## config.mk

```make
export PLATFORM = ihp-sg13g2
export DESIGN_NAME = mem_access
export DESIGN_NICKNAME = d
export VERILOG_FILES = /design/src/rtl/mem_access_pkg.sv /design/src/rtl/mem_align.sv /design/src/rtl/mem_access.sv
export SDC_FILE = /design/constraint.sdc
export NUM_CORES = 1
export LEC_CHECK = 0
export ABC_AREA = 1
export BUFFER_PORTS_ARGS = -buffer_cell sg13g2_buf_1
export CAP_MARGIN = 20
export CORE_MARGIN = 24
export CORE_UTILIZATION = 25
export DETAILED_ROUTE_END_ITERATION = 8
export PLACE_DENSITY_LB_ADDON = 0.12
export SYNTH_ARGS = -nofsm -noshare
export SYNTH_HDL_FRONTEND = slang
export SYNTH_HIERARCHICAL = 1
export SYNTH_SLANG_ARGS = --single-unit
```

## constraint.sdc

```tcl
create_clock -name clk -period 2.44 [get_ports clk]
set_input_delay 0.244 -clock clk [delete_from_list [all_inputs] [get_ports clk]]
set_output_delay 0.244 -clock clk [all_outputs]
set_load 0.01 [all_outputs]
```

## src/rtl/mem_access_pkg.sv

```systemverilog
// Shared types and helpers for the memory-access pipeline stage.
// Latency: n/a (types and pure functions only).
// Backpressure: n/a.
package mem_access_pkg;

  // Decoded operation handed over from execute.
  typedef enum logic [4:0] {
    NOP,
    ADD,
    ADDI,
    SUB,
    LB,
    LH,
    LW,
    LD,
    LBU,
    LHU,
    LWU,
    SB,
    SH,
    SW,
    SD
  } instruction_type;

  // Encoding matches the dreq_size bus field (0=byte .. 3=dword).
  typedef enum logic [2:0] {
    MSIZE1 = 3'd0,
    MSIZE2 = 3'd1,
    MSIZE4 = 3'd2,
    MSIZE8 = 3'd3
  } mem_size_t;

  typedef enum logic [1:0] {
    IDLE,
    BUS,
    DONE
  } mem_state_t;

  function automatic logic is_load(input instruction_type op);
    return (op == LB) || (op == LH) || (op == LW) || (op == LD) ||
           (op == LBU) || (op == LHU) || (op == LWU);
  endfunction

  function automatic logic is_store(input instruction_type op);
    return (op == SB) || (op == SH) || (op == SW) || (op == SD);
  endfunction

  function automatic mem_size_t op_size(input instruction_type op);
    case (op)
      LB, LBU, SB: return MSIZE1;
      LH, LHU, SH: return MSIZE2;
      LW, LWU, SW: return MSIZE4;
      default:     return MSIZE8;
    endcase
  endfunction

  // True when the byte offset is not a multiple of the access size.
  function automatic logic is_misaligned(input mem_size_t sz, input logic [2:0] off);
    case (sz)
      MSIZE1:  return 1'b0;
      MSIZE2:  return off[0];
      MSIZE4:  return |off[1:0];
      default: return |off;
    endcase
  endfunction

endpackage

```

## src/rtl/mem_align.sv

```systemverilog
// Byte-lane alignment: store lane shift + strobe, load shift + sign/zero extension.
// Latency: combinational.
// Backpressure: none (pure function of its inputs).
// Ports: op/off select size and lane; store_data -> lane_data/strobe;
//        load_data -> load_result. Strobe shift is truncated to 8 bits.
module mem_align
  import mem_access_pkg::*;
(
  input  instruction_type op,
  input  logic [2:0]      off,
  input  logic [63:0]     store_data,
  input  logic [63:0]     load_data,
  output logic [63:0]     lane_data,
  output logic [7:0]      strobe,
  output logic [63:0]     load_result
);

  logic [5:0]  bit_sh;
  logic [63:0] shifted;

  assign bit_sh    = {off, 3'b000};
  assign lane_data = store_data << bit_sh;
  assign shifted   = load_data >> bit_sh;

  always_comb begin
    strobe = 8'h00;
    case (op_size(op))
      MSIZE1:  strobe = 8'h01 << off;
      MSIZE2:  strobe = 8'h03 << off;
      MSIZE4:  strobe = 8'h0F << off;
      default: strobe = 8'hFF;
    endcase
  end

  always_comb begin
    load_result = shifted;
    case (op)
      LB:      load_result = {{56{shifted[7]}},  shifted[7:0]};
      LH:      load_result = {{48{shifted[15]}}, shifted[15:0]};
      LW:      load_result = {{32{shifted[31]}}, shifted[31:0]};
      LBU:     load_result = {56'd0, shifted[7:0]};
      LHU:     load_result = {48'd0, shifted[15:0]};
      LWU:     load_result = {32'd0, shifted[31:0]};
      default: load_result = shifted;
    endcase
  end

endmodule

```

## src/rtl/mem_access.sv

```systemverilog
// Memory stage of the RV64 pipeline: issues data-bus requests and aligns load data.
// Latency: 1 cycle for non-memory ops; accept + bus wait + 1 for memory ops (min 2).
// Backpressure: in_ready=1 in IDLE, =out_ready in DONE, 0 while waiting on the bus.
// Ports: in_* from execute, dreq_*/dresp_* data bus, out_* to writeback.
// Optional: MEM_MISALIGN_CHECK_EN adds out_misalign and traps misaligned ops
//           without touching the bus.
module mem_access
  import mem_access_pkg::*;
#(
  parameter int ADDR_WIDTH = 64,
  parameter int DATA_WIDTH = 64
) (
  input  logic                  clk,
  input  logic                  reset,
  input  logic                  in_valid,
  output logic                  in_ready,
  input  instruction_type       in_op,
  input  logic [63:0]           in_result,
  input  logic [63:0]           in_store_data,
  input  logic [4:0]            in_rd,
  output logic                  dreq_valid,
  output logic [ADDR_WIDTH-1:0] dreq_addr,
  output logic [2:0]            dreq_size,
  output logic [7:0]            dreq_strobe,
  output logic [63:0]           dreq_data,
  input  logic                  dresp_data_ok,
  input  logic [63:0]           dresp_data,
  output logic                  out_valid,
  input  logic                  out_ready,
  output logic [63:0]           out_result,
  output logic [4:0]            out_rd,
  output logic                  out_wen
`ifdef MEM_MISALIGN_CHECK_EN
  ,
  output logic                  out_misalign
`endif
);

  if (DATA_WIDTH != 64) begin : g_dw_check
    $error("mem_access: only DATA_WIDTH = 64 is supported");
  end

  mem_state_t      state;
  instruction_type op_q;
  logic [4:0]      rd_q;

  logic            accept;
  logic            in_is_mem;
  logic            take_fault;

  instruction_type al_op;
  logic [2:0]      al_off;
  logic [63:0]     al_lane;
  logic [7:0]      al_strobe;
  logic [63:0]     al_load;

  assign in_ready  = (state == IDLE) || ((state == DONE) && out_ready);
  assign accept    = in_valid && in_ready;
  assign in_is_mem = is_load(in_op) || is_store(in_op);

`ifdef MEM_MISALIGN_CHECK_EN
  assign take_fault = in_is_mem && is_misaligned(op_size(in_op), in_result[2:0]);
`else
  assign take_fault = 1'b0;
`endif

  // One aligner serves both directions: while waiting on the bus it sees the
  // latched op/offset (load extension); otherwise it sees the incoming op
  // (store lane shift at acceptance).
  assign al_op  = (state == BUS) ? op_q : in_op;
  assign al_off = (state == BUS) ? dreq_addr[2:0] : in_result[2:0];

  mem_align u_align (
    .op          (al_op),
    .off         (al_off),
    .store_data  (in_store_data),
    .load_data   (dresp_data),
    .lane_data   (al_lane),
    .strobe      (al_strobe),
    .load_result (al_load)
  );

  always_ff @(posedge clk or negedge reset) begin
    if (!reset) begin
      state        <= IDLE;
      op_q         <= NOP;
      rd_q         <= '0;
      dreq_valid   <= 1'b0;
      dreq_addr    <= '0;
      dreq_size    <= '0;
      dreq_strobe  <= '0;
      dreq_data    <= '0;
      out_valid    <= 1'b0;
      out_result   <= '0;
      out_rd       <= '0;
      out_wen      <= 1'b0;
`ifdef MEM_MISALIGN_CHECK_EN
      out_misalign <= 1'b0;
`endif
    end else begin
      case (state)
        BUS: begin
          if (dresp_data_ok) begin
            dreq_valid  <= 1'b0;
            dreq_strobe <= '0;
            out_valid   <= 1'b1;
            out_result  <= is_load(op_q) ? al_load : '0;
            out_rd      <= rd_q;
            out_wen     <= is_load(op_q) && (rd_q != 5'd0);
            state       <= DONE;
          end
        end
        default: begin  // IDLE or DONE
          if ((state == DONE) && out_ready) begin
            out_valid    <= 1'b0;
            out_wen      <= 1'b0;
`ifdef MEM_MISALIGN_CHECK_EN
            out_misalign <= 1'b0;
`endif
            state        <= IDLE;
          end
          if (accept) begin
            if (take_fault) begin
              // Faulting address is reported in place of a result.
              out_valid    <= 1'b1;
              out_result   <= in_result;
              out_rd       <= in_rd;
              out_wen      <= 1'b0;
`ifdef MEM_MISALIGN_CHECK_EN
              out_misalign <= 1'b1;
`endif
              state        <= DONE;
            end else if (in_is_mem) begin
              op_q        <= in_op;
              rd_q        <= in_rd;
              dreq_valid  <= 1'b1;
              dreq_addr   <= in_result[ADDR_WIDTH-1:0];
              dreq_size   <= op_size(in_op);
              dreq_strobe <= is_store(in_op) ? al_strobe : 8'h00;
              dreq_data   <= is_store(in_op) ? al_lane : '0;
              out_valid   <= 1'b0;
              out_wen     <= 1'b0;
              state       <= BUS;
            end else begin
              out_valid    <= 1'b1;
              out_result   <= in_result;
              out_rd       <= in_rd;
              out_wen      <= (in_rd != 5'd0);
`ifdef MEM_MISALIGN_CHECK_EN
              out_misalign <= 1'b0;
`endif
              state        <= DONE;
            end
          end
        end
      endcase
    end
  end

endmodule

```

* Yosys cells after proc, flatten, opt, wreduce, memory -nomap -nowiden
Memory sizes are Yosys's and may differ from the RTL's. A register that Yosys moved wholly into a read port is not among the register bits.
Cells that the tools add are included.
** Cells by class
- Add/subtract/negate cells :: 0
- Multiply operators :: 0
- Div/mod/pow operators :: 0
- Order comparisons :: 0
- Equal/unequal tests :: 30
- Shift-type cells :: 5
- Multiplexer cells :: 39
- Bitwise gates (word level) :: 1
- Reduce and logical (&&, ||, !) cells :: 32
** Operator list (number)
- two-way mux 64 bit :: 6
- one-hot mux 64 bit (6 select lines) :: 1
- equality test 5 x 4 -> 1 bit, second input constant :: 13
- << shifter 64 x 6 -> 64 bit :: 1
- right shift 64 x 6 -> 64 bit :: 1
- equality test 5 x 3 -> 1 bit, second input constant :: 11
- two-way mux 8 bit :: 5
- two-way mux 5 bit :: 5
- one-hot mux 8 bit (3 select lines) :: 1
- logical OR 1 bit :: 17
- two-way mux 1 bit :: 13
- two-way mux 2 bit :: 5
- nonzero test 5 bit :: 2
- two-way mux 3 bit :: 3
- AND reduction 3 bit :: 3
- << shifter 1 x 3 -> 8 bit, first input constant :: 1
- << shifter 2 x 3 -> 8 bit, first input constant :: 1
- << shifter 4 x 3 -> 8 bit, first input constant :: 1
- nonzero test 2 bit :: 2
- equality test 3 x 1 -> 1 bit, second input constant :: 1
- equality test 3 x 2 -> 1 bit, second input constant :: 1
- logical AND 1 bit :: 3
- zero test 3 bit :: 1
- nonzero test 3 bit :: 1
- other kinds (8) :: 8
** Storage, ports and cells
- Register bits after elaboration :: 223
- Latch bits :: 0
- Bits in writable memories :: 0
- ROM bits :: 64
- Output and inout port bits :: 212
- Memories :: 2
** Memory list
- (name not given) :: depth 16, bits a word 2, rd ports 1, clocked after Yosys merged registers in 1, write ports 0, RTL line mem_access_pkg.sv:49 : case (op)
- (name not given) :: depth 16, bits a word 2, rd ports 1, clocked after Yosys merged registers in 0, write ports 0, RTL line mem_access_pkg.sv:49

* Depth between registers and ports, before layout
Gate-level depths: netlist of run 1.
- Depth after elaboration :: 11
- Gate-level depth with buffers :: 26
- Gate-level depth less buffers :: 19

* Cells and area by module
The synthesis of run 1 kept the hierarchy.
** Modules (own cells, without submodules)
- mem_access :: instances 1, cells an instance 1216, area each 19584.6 sq um, sequential area each 10826.5 sq um
- mem_align :: instances 1, cells an instance 798, area each 6777.9 sq um, sequential area each 0.0 sq um

* Worst setup path after synthesis of run 1
Ideal clock, no wire load.
- Path type :: flip-flop to flip-flop
- Start :: register, netlist name out_valid
- End :: register out_result[20]
- Library setup time :: 0.119 ns
- Arrival time :: 1.821 ns
- Slack :: 0.500 ns
- Stages on the path, launching flop included :: 25
- Path buffers :: 7
- Clock period less this slack :: 1.940 ns
- Cell sequence :: dfrbpq_1 -> nor2_2 -> inv_1 -> buf_1 -> o21ai_1 -> buf_8 -> nor2_2 -> buf_8 -> inv_4 -> nor2_2 -> buf_8 -> inv_4 -> o21ai_1 -> nor2_1 -> nand2b_1 -> nand3_1 -> buf_4 -> and2_1 -> buf_4 -> buf_8 -> nand2_1 -> nand3_1 -> nand2_1 -> nand2_1 -> nand2_1
** RTL lines
- end signal, assigned :: RTL line mem_access.sv:107 : out_result <= is_load(op_q) ? al_load : '0;
- end signal, assigned :: RTL line mem_access.sv:126 : out_result <= in_result;
- end signal, assigned :: RTL line mem_access.sv:146 : out_result <= in_result;
- end, declared :: RTL line mem_access.sv:30 : output logic [63:0] out_result,

==> key figures, run 1 <==
Worst hold path
  • Hold WC Path Type: input port to flop
  • Cell count of the worst hold path: 3
  • Worst Hold End: dreq_addr[39]
  • Worst hold start: in_result[39]

STA
  • Final Hold Viols: 0
  • Max-fanout violation count: 0
  • Slew HR: 0.866
  • Fmax: 0.454 GHz
  • Final WS setup: 0.235 ns
  • Slew @ Worst Pin: 0.335 ns
  • Setup violators final: 0
  • Final worst path period need: 2.20 ns
  • Slew Limit Fails: 0
  • Tcrit/Tclk final: 0.903
  • Worst Skew: 0.0150 ns

Worst setup path
  • CP Capture Type: flop
  • Worst R2R Setup Slack: 0.24 ns
  • Crit Path Max Fanout: 8
  • R2R depth: 19
  • CP Data Arrival Time: 2.35 ns
  • Crit path kind: flop to flop
  • RR Startpoint: out_valid
  • Req. time, crit path: 2.59 ns
  • Reg-to-reg critical path endpoint: out_result[6]
  • Setup crit start kind: flop

Place
  • Final RePlAce weighted congestion: 0.603
  • Placed Cells: 2,562
  • Post-DP HPWL: 82.5 mm
  • Port-buffer cells: 417
  • Post-place setup slack: 0.141 ns

Pwr
  • PD cells: 513 nW/um2
  • Flop pwr share: 0.452
  • Clock power frac: 0.202
  • Leakage: 4660 nW
  • Comb power frac: 0.346
  • Worst VDD drop: 12.9 mV
  • Power Internal: 10.6 mW
  • Switching Fraction: 0.331
  • Psw: 5.26 mW

GRT
  • Initial antenna violation count: 0
  • GRT Util Overall: 0.0879
  • Largest net degree at the start of global routing: 9
  • First-pass GRT wire length: 133 mm
  • Congestion Overflow GR: 0
  • Number of global-route vias before repair: 15.9k

Synth
  • Synth Instances: 2,014
  • Post-Syn Area: 26,400 um2
  • Sequential share of the synthesized area: 0.411
  • Yosys warning count: 8
  • Avg Synthesized Cell Area: 13.1 um2
  • Syn nets: 2,221
  • Post-synthesis register bit count: 221
  • Library cells used by synthesis: 29

Clock network
  • Worst-skew pair later-pin latency: 0.28 ns
  • Post-CTS Hold Buffers: 0
  • H-tree depth: 2
  • CTS tree: done
  • CTS Buf Count: 33
  • Clock sink count: 221
  • Clock root cell: buf_16
  • Worst-path clk slew: 0.03 ns
  • CTS Buffer Depth: 3

Detailed routing
  • DR WL/cell: 37.0 um
  • Via count: 15.0k
  • Iter 0 DRT Violations: 733
  • Antenna-violating nets left: 0
  • DR DRC count: 0
  • First-pass DRT Iterations: 5
  • Via-to-Cell Ratio: 5.78
  • WL Metal3: 48.9 mm
  • Metal4 WL: 1.86 mm
  • Max Used Layer: Metal5
  • Wl on Metal2: 45.6 mm
  • Final WL: 96.3 mm

Floorplanning
  • Die area: 139,000 um2
  • Die width: 373 um
  • # Taps: 0
  • # IOs: 419
  • Core area: 104,000 um2
  • Row Count: 85
  • Die Y: 373 um
  • Initial Utilization: 0.253

Cells and area
  • Most common cell after layout, fill and taps aside: buf_1
  • Most frequent cells in the layout: buf_1, nand2_1, dfrbpq_1
  • Synthesis-to-layout area growth: 17.5%
  • Fin nets: 2,807
  • Ant diodes: 0
  • Non-Filler Instances: 2,599
  • Share of cells above drive strength 1: 0.0589

Job
  • Maxcap violations: 0

Run status
  • Status: completed
==> cells by family (layout without fill, tap and decap cells) <==
logic type             Yosys count  after routing  synth area share
AO/OA/AOI/OAI                  304            304             0.108
buffers and inverters          357            942             0.129
flip-flops                     221            221             0.411
multiplexers                    17             17            0.0117
other                            1              1          0.000275
AND/OR/NAND/NOR               1114           1114             0.341
==> critical path: stages (launching register included) <==
cell and delay [ns]:
dfrbpq_1 0.22, nor2_2 0.07, inv_1 0.11, nand2_1 0.09, o21ai_1 0.07, buf_8 0.12, buf_2 0.13, buf_2 0.16
buf_1 0.16, nor2_1 0.06, a21oi_1 0.11, nand2_1 0.08, o21ai_1 0.11, nand2_1 0.11, nand4_1 0.09, nand3_1 0.17
buf_1 0.11, nand2_1 0.03, nand2_1 0.05, nand2_1 0.03
==> cell usage after synthesis <==
master    count  share of area
dfrbpq_1    221           0.41
buf_4        20          0.011
nor2_1       91          0.025
a21o_1        4         0.0019
o21ai_1     217          0.075
nor3_2        1        0.00062
nor2b_2       4         0.0019
nor3_1        1        0.00034
buf_8        42          0.038
tielo         1        0.00028
nor2b_1      15         0.0052
nand3_1     199          0.068
nand2_1     646           0.18
buf_1        45          0.012
inv_1       199          0.041
a21oi_1      59          0.020
nand4_1      48          0.020
nand2b_1     48          0.017
and2_1        3         0.0010
inv_2         6         0.0017
mux2_1       17          0.012
nor2_2        6         0.0025
nand2_2      52          0.021
a221oi_1      5         0.0028
a22oi_1      18         0.0074
buf_2        36          0.012
a21oi_2       1        0.00055
buf_16        7          0.012
inv_4         2        0.00083
==> area by class of cell <==
| cell class | instances | area, um2 |
|---|---|---|
| flip-flops and latches | 221 | 10800 |
| tie cells | 1 | 7.26 |
| repair buffers | 701 | 5330 |
| multi-input cells | 1435 | 12100 |
| fillers | 7363 | 73300 |
| clock buffers | 34 | 1520 |
| inverters | 207 | 1150 |
==> routing by layer <==
| layer | up-vias | GRT usage |
|---|---|---|
| Metal1 | 7782 | - |
| Metal2 | 7013 | 0.192 |
| Metal3 | 232 | 0.161 |
| Metal4 | 2 | 0.000486 |
| Metal5 | - | 0 |
==> worst max-delay path by stage <==
stage,from,endpoint,slack (ns),cells after the start
final,out_valid,out_result[6],0.24,19
after global routing,state[0],out_result[20],-0.0003,19
after CTS,state[0],out_result[20],0.12,19
after detailed placement,out_valid,out_result[20],0.14,18
after global placement,state[0],out_result[18],0.15,19
after floorplan,out_valid,out_result[20],0.50,24
==> per-stage QoR <==
stage / util / power [mW] / setup TNS (ns) / hold slack, ns / area (um2)
floorplan: - / 10.7 / 0 / 0.264 / 26400
global placement: 0.282 / 12.8 / 0 / 0.281 / 29400
detailed placement: 0.282 / 12.8 / 0 / 0.284 / 29400
CTS: 0.297 / 16.0 / 0 / 0.101 / 30900
global route: 0.297 / 16.9 / -0.000283 / 0.117 / 31000
finish: 0.297 / 15.9 / 0 / 0.161 / 31000
==> power groups by stage <==
stage	Clock, mW	Combinational [mW]	Sequential (mW)
2_1_floorplan	0	3.28	7.39
3_3_place_gp	0	5.58	7.20
3_5_place_dp	0	5.56	7.22
4_1_cts	3.25	5.59	7.19
5_1_grt	3.39	6.19	7.28
6_report	3.21	5.50	7.17
==> repair_timing <==
action                     4_1_cts  5_1_grt
gates resized for setup          0        8
setup endpoints to repair        0       51
setup buffers                    0        3
==> sequential cells by signal, indices dropped and copies added, names as in the netlist <==
signal / flops
dreq_size: 2
state: 1
dreq_strobe: 8
op_q: 5
rd_q: 5
out_rd: 5
dreq_addr: 64
dreq_data: 64
out_wen: 1
out_valid: 1
out_result: 64
dreq_valid: 1
Power figures use the tool's default switching activity.
==> run 2, diff against run 1 <==
--- a/config.mk
+++ b/config.mk
@@ -9,7 +9,7 @@
 export BUFFER_PORTS_ARGS = -buffer_cell sg13g2_buf_1
 export CAP_MARGIN = 20
 export CORE_MARGIN = 24
-export CORE_UTILIZATION = 25
+export CORE_UTILIZATION = 45
 export DETAILED_ROUTE_END_ITERATION = 8
 export PLACE_DENSITY_LB_ADDON = 0.12
 export SYNTH_ARGS = -nofsm -noshare
==> key figures, run 2 (synthesis gave the netlist of run 1 again) <==
Place
  • Final RePlAce weighted congestion: 0.602 (was 0.603)
  • Post-DP HPWL: 69.8 mm (was 82.5 mm)
  • Placed Area: 29,200 um2 (was 29,400 um2)
  • Post-place setup slack: 0.176 ns (was 0.141 ns)
  • Port-buffer cells: 417 (unchanged)

Detailed routing
  • DR WL/cell: 31.6 um (was 37.0 um)
  • Via-to-Cell Ratio: 5.98 (was 5.78)
  • DR DRC count: 0 (unchanged)
  • Iter 0 DRT Violations: 1,055 (was 733)
  • Antenna-violating nets left: 0 (unchanged)
  • Final WL: 82.0 mm (was 96.3 mm)
  • Via count: 15.5k (was 15.0k)
  • First-pass DRT Iterations: 5 (unchanged)

Worst setup path
  • CP Data Arrival Time: 2.45 ns (was 2.35 ns)
  • Crit Path Max Fanout: 8 (unchanged)
  • Crit path kind: flop to flop (unchanged)
  • R2R depth: 20 (was 19)
  • CP Capture Type: flop (unchanged)
  • Setup crit start kind: flop (unchanged)
  • Req. time, crit path: 2.64 ns (was 2.59 ns)

STA
  • Tcrit/Tclk final: 0.922 (was 0.903)
  • Max-fanout violation count: 0 (unchanged)
  • Setup violators final: 0 (unchanged)
  • Slew Limit Fails: 0 (unchanged)
  • Slew @ Worst Pin: 0.358 ns (was 0.335 ns)
  • RSZ-0062 raised after global routing: false
  • Final WS setup: 0.189 ns (was 0.235 ns)
  • Worst Skew: 0.0176 ns (was 0.0150 ns)
  • Setup TNS: 0 ns (unchanged)
  • Final worst path period need: 2.25 ns (was 2.20 ns)
  • Slew HR: 0.857 (was 0.866)
  • Fmax: 0.444 GHz (was 0.454 GHz)
  • Hold WS: 0.108 ns (was 0.161 ns)
  • Final Hold Viols: 0 (unchanged)

Job
  • Maxcap violations: 0 (unchanged)

Cells and area
  • # fillers: 3,574 (was 7,363)
  • Top flop regs: dreq_addr x64, dreq_data x64, out_result x64 (unchanged)
  • Share of cells above drive strength 1: 0.0532 (was 0.0589)
  • Ant diodes: 0 (unchanged)
  • Fin nets: 2,800 (was 2,807)
  • Post-route cell area: 30,700 um2 (was 31,000 um2)
  • Most common cell after layout, fill and taps aside: buf_1 (unchanged)
  • Synthesis-to-layout area growth: 16.3% (was 17.5%)
  • Most frequent cells in the layout: buf_1, nand2_1, dfrbpq_1 (unchanged)

Clock network
  • CTS Buffer Depth: 3 (unchanged)
  • CTS tree: done (unchanged)
  • CTS Buf Count: 33 (unchanged)
  • Post-CTS Hold Buffers: 0 (unchanged)
  • H-tree depth: 2 (unchanged)
  • Worst-skew pair later-pin latency: 0.32 ns (was 0.28 ns)
  • Worst-path clk slew: 0.03 ns (about the same)
  • Clock sink count: 221 (unchanged)
  • Clock root cell: buf_8 (was buf_16)

Floorplanning
  • # IOs: 419 (unchanged)
  • Die Y: 290 um (was 373 um)
  • Row Count: 63 (was 85)
  • Die width: 290 um (was 373 um)
  • Die area: 84,100 um2 (was 139,000 um2)
  • # Taps: 0 (unchanged)
  • Initial Utilization: 0.458 (was 0.253)
  • Core area: 57,600 um2 (was 104,000 um2)

Pwr
  • Psw: 4.98 mW (was 5.26 mW)
  • Total power: 15.4 mW (was 15.9 mW)
  • Switching Fraction: 0.324 (was 0.331)
  • Clock power frac: 0.189 (was 0.202)
  • Power Internal: 10.4 mW (was 10.6 mW)
  • PD cells: 502 nW/um2 (was 513 nW/um2)
  • Worst VDD drop: 11.2 mV (was 12.9 mV)
  • Flop pwr share: 0.466 (was 0.452)
  • Comb power frac: 0.344 (was 0.346)
  • Leakage: 1790 nW (was 4660 nW)

GRT
  • Initial antenna violation count: 0 (unchanged)
  • First-pass GRT wire length: 118 mm (was 133 mm)
  • Number of global-route vias before repair: 15.6k (was 15.9k)
  • GRT Util Overall: 0.124 (was 0.0879)
  • Congestion Overflow GR: 0 (unchanged)
  • Largest net degree at the start of global routing: 9 (unchanged)

Worst hold path
  • Cell count of the worst hold path: 3 (unchanged)
  • Hold WC Path Type: input port to flop (unchanged)

Run status
  • Status: completed (unchanged)
==> run 2: cell count changes in the layout (fill, tap and decap cells not counted), moves of 2 or more <==
cell    delta
buf_1      +5
buf_16     -5
inv_1      +2
buf_4      -6
inv_2      -2
==> run 2: per-stage QoR <==
step | instances | utilization
finish | 2592 | 0.532
global route | 2592 | 0.532
CTS | 2587 | 0.531
detailed placement | 2553 | 0.507
global placement | 2553 | 0.507
floorplan | 2014 | -
==> run 2: cell type report <==
type / count / area [um2] / share of cell area
Clock buffer: 34 / 1410 / 0.0460
Inverter: 207 / 1150 / 0.0375
Multi-Input combinational cell: 1435 / 12100 / 0.396
Sequential cell: 221 / 10800 / 0.353
Tie cell: 1 / 7.26 / 0.000237
Timing Repair Buffer: 694 / 5130 / 0.167
==> run 2: power groups by stage <==
stage / clock network, mW / logic (mW) / registers (mW)
2_1_floorplan: 0 / 3.28 / 7.39
6_report: 2.92 / 5.30 / 7.18
3_5_place_dp: 0 / 5.26 / 7.21
5_1_grt: 3.05 / 5.91 / 7.28
4_1_cts: 2.93 / 5.29 / 7.18
3_3_place_gp: 0 / 5.24 / 7.18
==> run 2: worst paths after layout <==
path / from / endpoint / slack [ns]
hold reg to reg: out_result[54] / out_result[54] / 0.29
max in group asynchronous: reset / dreq_data[38] / 1.40
min in group asynchronous: reset / dreq_data[19] / 0.45
hold / removal: in_result[20] / dreq_addr[20] / 0.11
setup / recovery: state[0] / out_result[19] / 0.19
setup reg to reg: state[0] / out_result[19] / 0.19
==> run 2: worst max-delay path, cell delays in order, from the launching register on <==
cell and delay, ns:
dfrbpq_1 0.20, inv_2 0.05, nor2_2 0.05, inv_1 0.10, nand2_1 0.07, o21ai_1 0.09
buf_2 0.13, buf_1 0.11, nand2_1 0.05, o21ai_1 0.07, o21ai_1 0.25, nand2_1 0.10
nand2_1 0.07, nand2_1 0.21, and2_1 0.16, buf_1 0.13, nand2_1 0.06, nand3_1 0.10
nand2_1 0.05, nand2_1 0.05, nand2_1 0.03
==> run 2: per-layer routing <==
metal / global-route usage / wire length [um] / vias to the layer above / share of wire
Metal1: - / - / 7769 / -
Metal2: 0.296 / 40200 / 7264 / 0.49
Metal3: 0.201 / 37200 / 466 / 0.45
Metal4: 0.00766 / 4470 / 11 / 0.055
Metal5: 0 / 43 / - / 0.00052
==> run 2: timing repair <==
action,4_1_cts,5_1_grt
setup buffers,0,5
setup endpoints to repair,0,42
gates resized for setup,0,4
==> run 3, diff against run 2 <==
--- a/config.mk
+++ b/config.mk
@@ -5,7 +5,6 @@
 export SDC_FILE = /design/constraint.sdc
 export NUM_CORES = 1
 export LEC_CHECK = 0
-export ABC_AREA = 1
 export BUFFER_PORTS_ARGS = -buffer_cell sg13g2_buf_1
 export CAP_MARGIN = 20
 export CORE_MARGIN = 24
==> key figures, run 3 <==
Clock network
  • Worst-path clk slew: 0.03 ns (about the same)
  • Clock sink count: 221 (unchanged)
  • H-tree depth: 2 (unchanged)
  • CTS Buf Count: 33 (unchanged)
  • CTS tree: done (unchanged)
  • Worst-skew pair later-pin latency: 0.31 ns (was 0.32 ns)
  • Clock root cell: buf_8 (unchanged)
  • CTS Buffer Depth: 3 (unchanged)

Worst setup path
  • Crit-path cells: nand2b_2, buf_2, mux2_1, buf_2, buf_2, buf_2, buf_1, buf_2, mux4_1, a22oi_1, nor2_1, or2_1, a22oi_1, o21ai_1 (was inv_2, nor2_2, inv_1, nand2_1, o21ai_1, buf_2, buf_1, nand2_1, o21ai_1, o21ai_1, nand2_1, nand2_1, nand2_1, and2_1, buf_1, nand2_1, nand3_1, nand2_1, nand2_1, nand2_1)
  • WP buf/inv: 6 (was 5)
  • Crit Path Max Fanout: 8 (unchanged)
  • Most used cell, CP: buf_2 (was nand2_1)
  • Setup crit start kind: flop (unchanged)
  • Delay-heaviest family, CP: buffers and inverters (was simple AND/OR/NAND/NOR gates)
  • CP Capture Type: flop (unchanged)
  • Req. time, crit path: 2.62 ns (was 2.64 ns)
  • CP max stage delay: 0.27 ns (was 0.25 ns)
  • CP Data Arrival Time: 2.49 ns (was 2.45 ns)
  • CP Depth: 14 (was 20)
  • CP max-delay cell: mux4_1 (was o21ai_1)
  • Crit path kind: flop to flop (unchanged)
  • R2R depth: 14 (was 20)

Pwr
  • Comb power frac: 0.376 (was 0.344)
  • Flop pwr share: 0.452 (was 0.466)
  • PD cells: 574 nW/um2 (was 502 nW/um2)
  • Switching Fraction: 0.308 (was 0.324)
  • Clock power frac: 0.172 (was 0.189)
  • Power Internal: 11.5 mW (was 10.4 mW)
  • Leakage: 1720 nW (was 1790 nW)
  • Worst VDD drop: 11.2 mV (about the same)
  • Psw: 5.14 mW (was 4.98 mW)

Synth
  • Yosys top cell by area: dfrbpq_1 (unchanged)
  • Post-Syn Area: 24,800 um2 (was 26,400 um2)
  • Yosys warning count: 8 (unchanged)
  • Post-synth top area share: 0.436 (was 0.411)
  • Main area contributors after synthesis: dfrbpq_1, mux2_1, a22oi_1 (was dfrbpq_1, nand2_1, o21ai_1)
  • Cell with the most instances after synthesis: dfrbpq_1 (was nand2_1)
  • Sequential share of the synthesized area: 0.436 (was 0.411)
  • Syn nets: 1,632 (was 2,221)
  • Post-synthesis register bit count: 221 (unchanged)
  • Avg Synthesized Cell Area: 17.4 um2 (was 13.1 um2)
  • Post-synth top cells: dfrbpq_1, mux2_1, nand2_1, a22oi_1, o21ai_1 (was nand2_1, dfrbpq_1, o21ai_1, inv_1, nand3_1)
  • Most common flop cell mapped by yosys: dfrbpq_1 (unchanged)
  • Library cells used by synthesis: 36 (was 29)
  • Synth Instances: 1,425 (was 2,014)

Worst hold path
  • Cell count of the worst hold path: 3 (unchanged)
  • Hold WC Path Type: input port to flop (unchanged)

Detailed routing
  • Via count: 13.1k (was 15.5k)
  • Antenna-violating nets left: 0 (unchanged)
  • Final WL: 74.7 mm (was 82.0 mm)
  • DR WL/cell: 37.7 um (was 31.6 um)
  • Iter 0 DRT Violations: 1,014 (was 1,055)
  • DR DRC count: 0 (unchanged)
  • Wl on Metal2: 38.9 mm (was 40.2 mm)
  • First-pass DRT Iterations: 5 (unchanged)
  • WL Metal3: 32.5 mm (was 37.2 mm)
  • Via-to-Cell Ratio: 6.61 (was 5.98)
  • Metal4 WL: 3.23 mm (was 4.47 mm)

Run status
  • Status: completed (unchanged)

Place
  • Final RePlAce weighted congestion: 0.608 (was 0.602)
  • Placed Cells: 1,949 (was 2,553)
  • Post-DP HPWL: 64.2 mm (was 69.8 mm)
  • Port-buffer cells: 417 (unchanged)
  • Post-place setup slack: 0.0649 ns (was 0.176 ns)

STA
  • Setup TNS: 0 ns (unchanged)
  • Final Hold Viols: 0 (unchanged)
  • Slew @ Worst Pin: 0.475 ns (was 0.358 ns)
  • Slew HR: 0.811 (was 0.857)
  • Hold WS: 0.130 ns (was 0.108 ns)
  • Max-fanout violation count: 0 (unchanged)
  • Slew Limit Fails: 0 (unchanged)
  • Worst Skew: 0.0109 ns (was 0.0176 ns)
  • Final worst path period need: 2.30 ns (was 2.25 ns)
  • RSZ-0062 raised after global routing: false (unchanged)
  • Tcrit/Tclk final: 0.944 (was 0.922)
  • Setup violators final: 0 (unchanged)
  • Final WS setup: 0.136 ns (was 0.189 ns)
  • Fmax: 0.434 GHz (was 0.444 GHz)

Cells and area
  • Most common cell after layout, fill and taps aside: buf_1 (unchanged)
  • Non-Filler Instances: 1,983 (was 2,592)
  • Core Util, Final: 0.537 (was 0.532)
  • Share of cells above drive strength 1: 0.0318 (was 0.0532)
  • Ant diodes: 0 (unchanged)
  • Top flop regs: dreq_addr x64, dreq_data x64, out_result x64 (unchanged)
  • Synthesis-to-layout area growth: 17.0% (was 16.3%)
  • Fin nets: 2,191 (was 2,800)
  • Most frequent cells in the layout: buf_1, dfrbpq_1, mux2_1 (was buf_1, nand2_1, dfrbpq_1)
  • # fillers: 3,102 (was 3,574)

Floorplanning
  • Core area: 54,100 um2 (was 57,600 um2)
  • # IOs: 419 (unchanged)
  • Die width: 283 um (was 290 um)
  • Die area: 80,000 um2 (was 84,100 um2)
  • Die Y: 283 um (was 290 um)
  • Row Count: 61 (was 63)
  • Initial Utilization: 0.459 (was 0.458)
  • # Taps: 0 (unchanged)

GRT
  • Number of global-route vias before repair: 13.1k (was 15.6k)
  • Congestion Overflow GR: 0 (unchanged)
  • Largest net degree at the start of global routing: 9 (unchanged)
  • Initial antenna violation count: 0 (unchanged)
  • First-pass GRT wire length: 105 mm (was 118 mm)
  • GRT Util Overall: 0.117 (was 0.124)

Job
  • Maxcap violations: 0 (unchanged)
==> run 3: changes by cell type after synthesis, sizes merged, moves of 34 or more <==
cell	before	now
mux2	17	181
nand2b	48	14
o21ai	217	129
and2	3	60
nand3	199	15
nand2	698	171
inv	207	76
nor2	97	60
a22oi	18	159
==> run 3: layer usage <==
layer | GRT usage | part of all wire | vias to the layer above
Metal1 | - | - | 6414
Metal2 | 0.296 | 0.52 | 6243
Metal3 | 0.180 | 0.44 | 434
Metal4 | 0.00409 | 0.043 | 7
Metal5 | 0 | 0.00074 | -
==> run 3: layout make-up <==
| cell class | instances | area (um2) | share of cell area |
|---|---|---|---|
| inverters | 76 | 417 | 0.0144 |
| repair buffers | 661 | 4880 | 0.168 |
| tie cells | 1 | 7.26 | 0.000250 |
| flip-flops and latches | 221 | 10800 | 0.373 |
| clock buffers | 34 | 1410 | 0.0486 |
| multi-input cells | 990 | 11500 | 0.396 |
==> run 3: logic make-up after synthesis <==
| logic type | share of synthesized area |
|---|---|
| XOR/XNOR | 0.00234 |
| flip-flops | 0.436 |
| AO/OA/AOI/OAI | 0.152 |
| multiplexers | 0.172 |
| other | 0.000292 |
| AND/OR/NAND/NOR | 0.137 |
| buffers and inverters | 0.100 |
==> run 3: path summary, 6_finish.rpt <==
| kind | start | end | slack (ns) |
|---|---|---|---|
| setup / recovery | out_valid | out_result[19] | 0.14 |
| hold / removal | in_valid | out_valid | 0.13 |
| setup reg to reg | out_valid | out_result[19] | 0.14 |
| hold reg to reg | out_result[39] | out_result[39] | 0.28 |
| max in group asynchronous | reset | out_result[39] | 1.46 |
| min in group asynchronous | reset | dreq_data[21] | 0.27 |
==> run 3: timing repair <==
item,4_1_cts,5_1_grt
resized for setup,0,4
endpoints found under the setup margin,0,26
setup buffers,0,0
hold buffers,0,0
==> run 3: metrics by stage <==
stage	total power, mW	area [um2]
floorplan	11.7	24800
global placement	13.8	27600
detailed placement	13.9	27600
CTS	16.7	29100
global route	17.6	29100
finish	16.7	29100
==> run 3: worst register-to-register path: stages (launching register included) <==
cell and delay [ns]:
dfrbpq_1 0.22, nand2b_2 0.17, buf_2 0.16, mux2_1 0.17
buf_2 0.14, buf_2 0.16, buf_2 0.16, buf_1 0.15
buf_2 0.20, mux4_1 0.27, a22oi_1 0.10, nor2_1 0.05
or2_1 0.10, a22oi_1 0.08, o21ai_1 0.07
==> run 3: power groups by stage <==
stage	Clock, mW	Sequential [mW]	Combinational (mW)
final	2.87	7.55	6.28
after floorplan	0	7.77	3.97
after detailed placement	0	7.60	6.27
after global placement	0	7.56	6.24
after global routing	3.03	7.67	6.87
after CTS	2.90	7.56	6.29
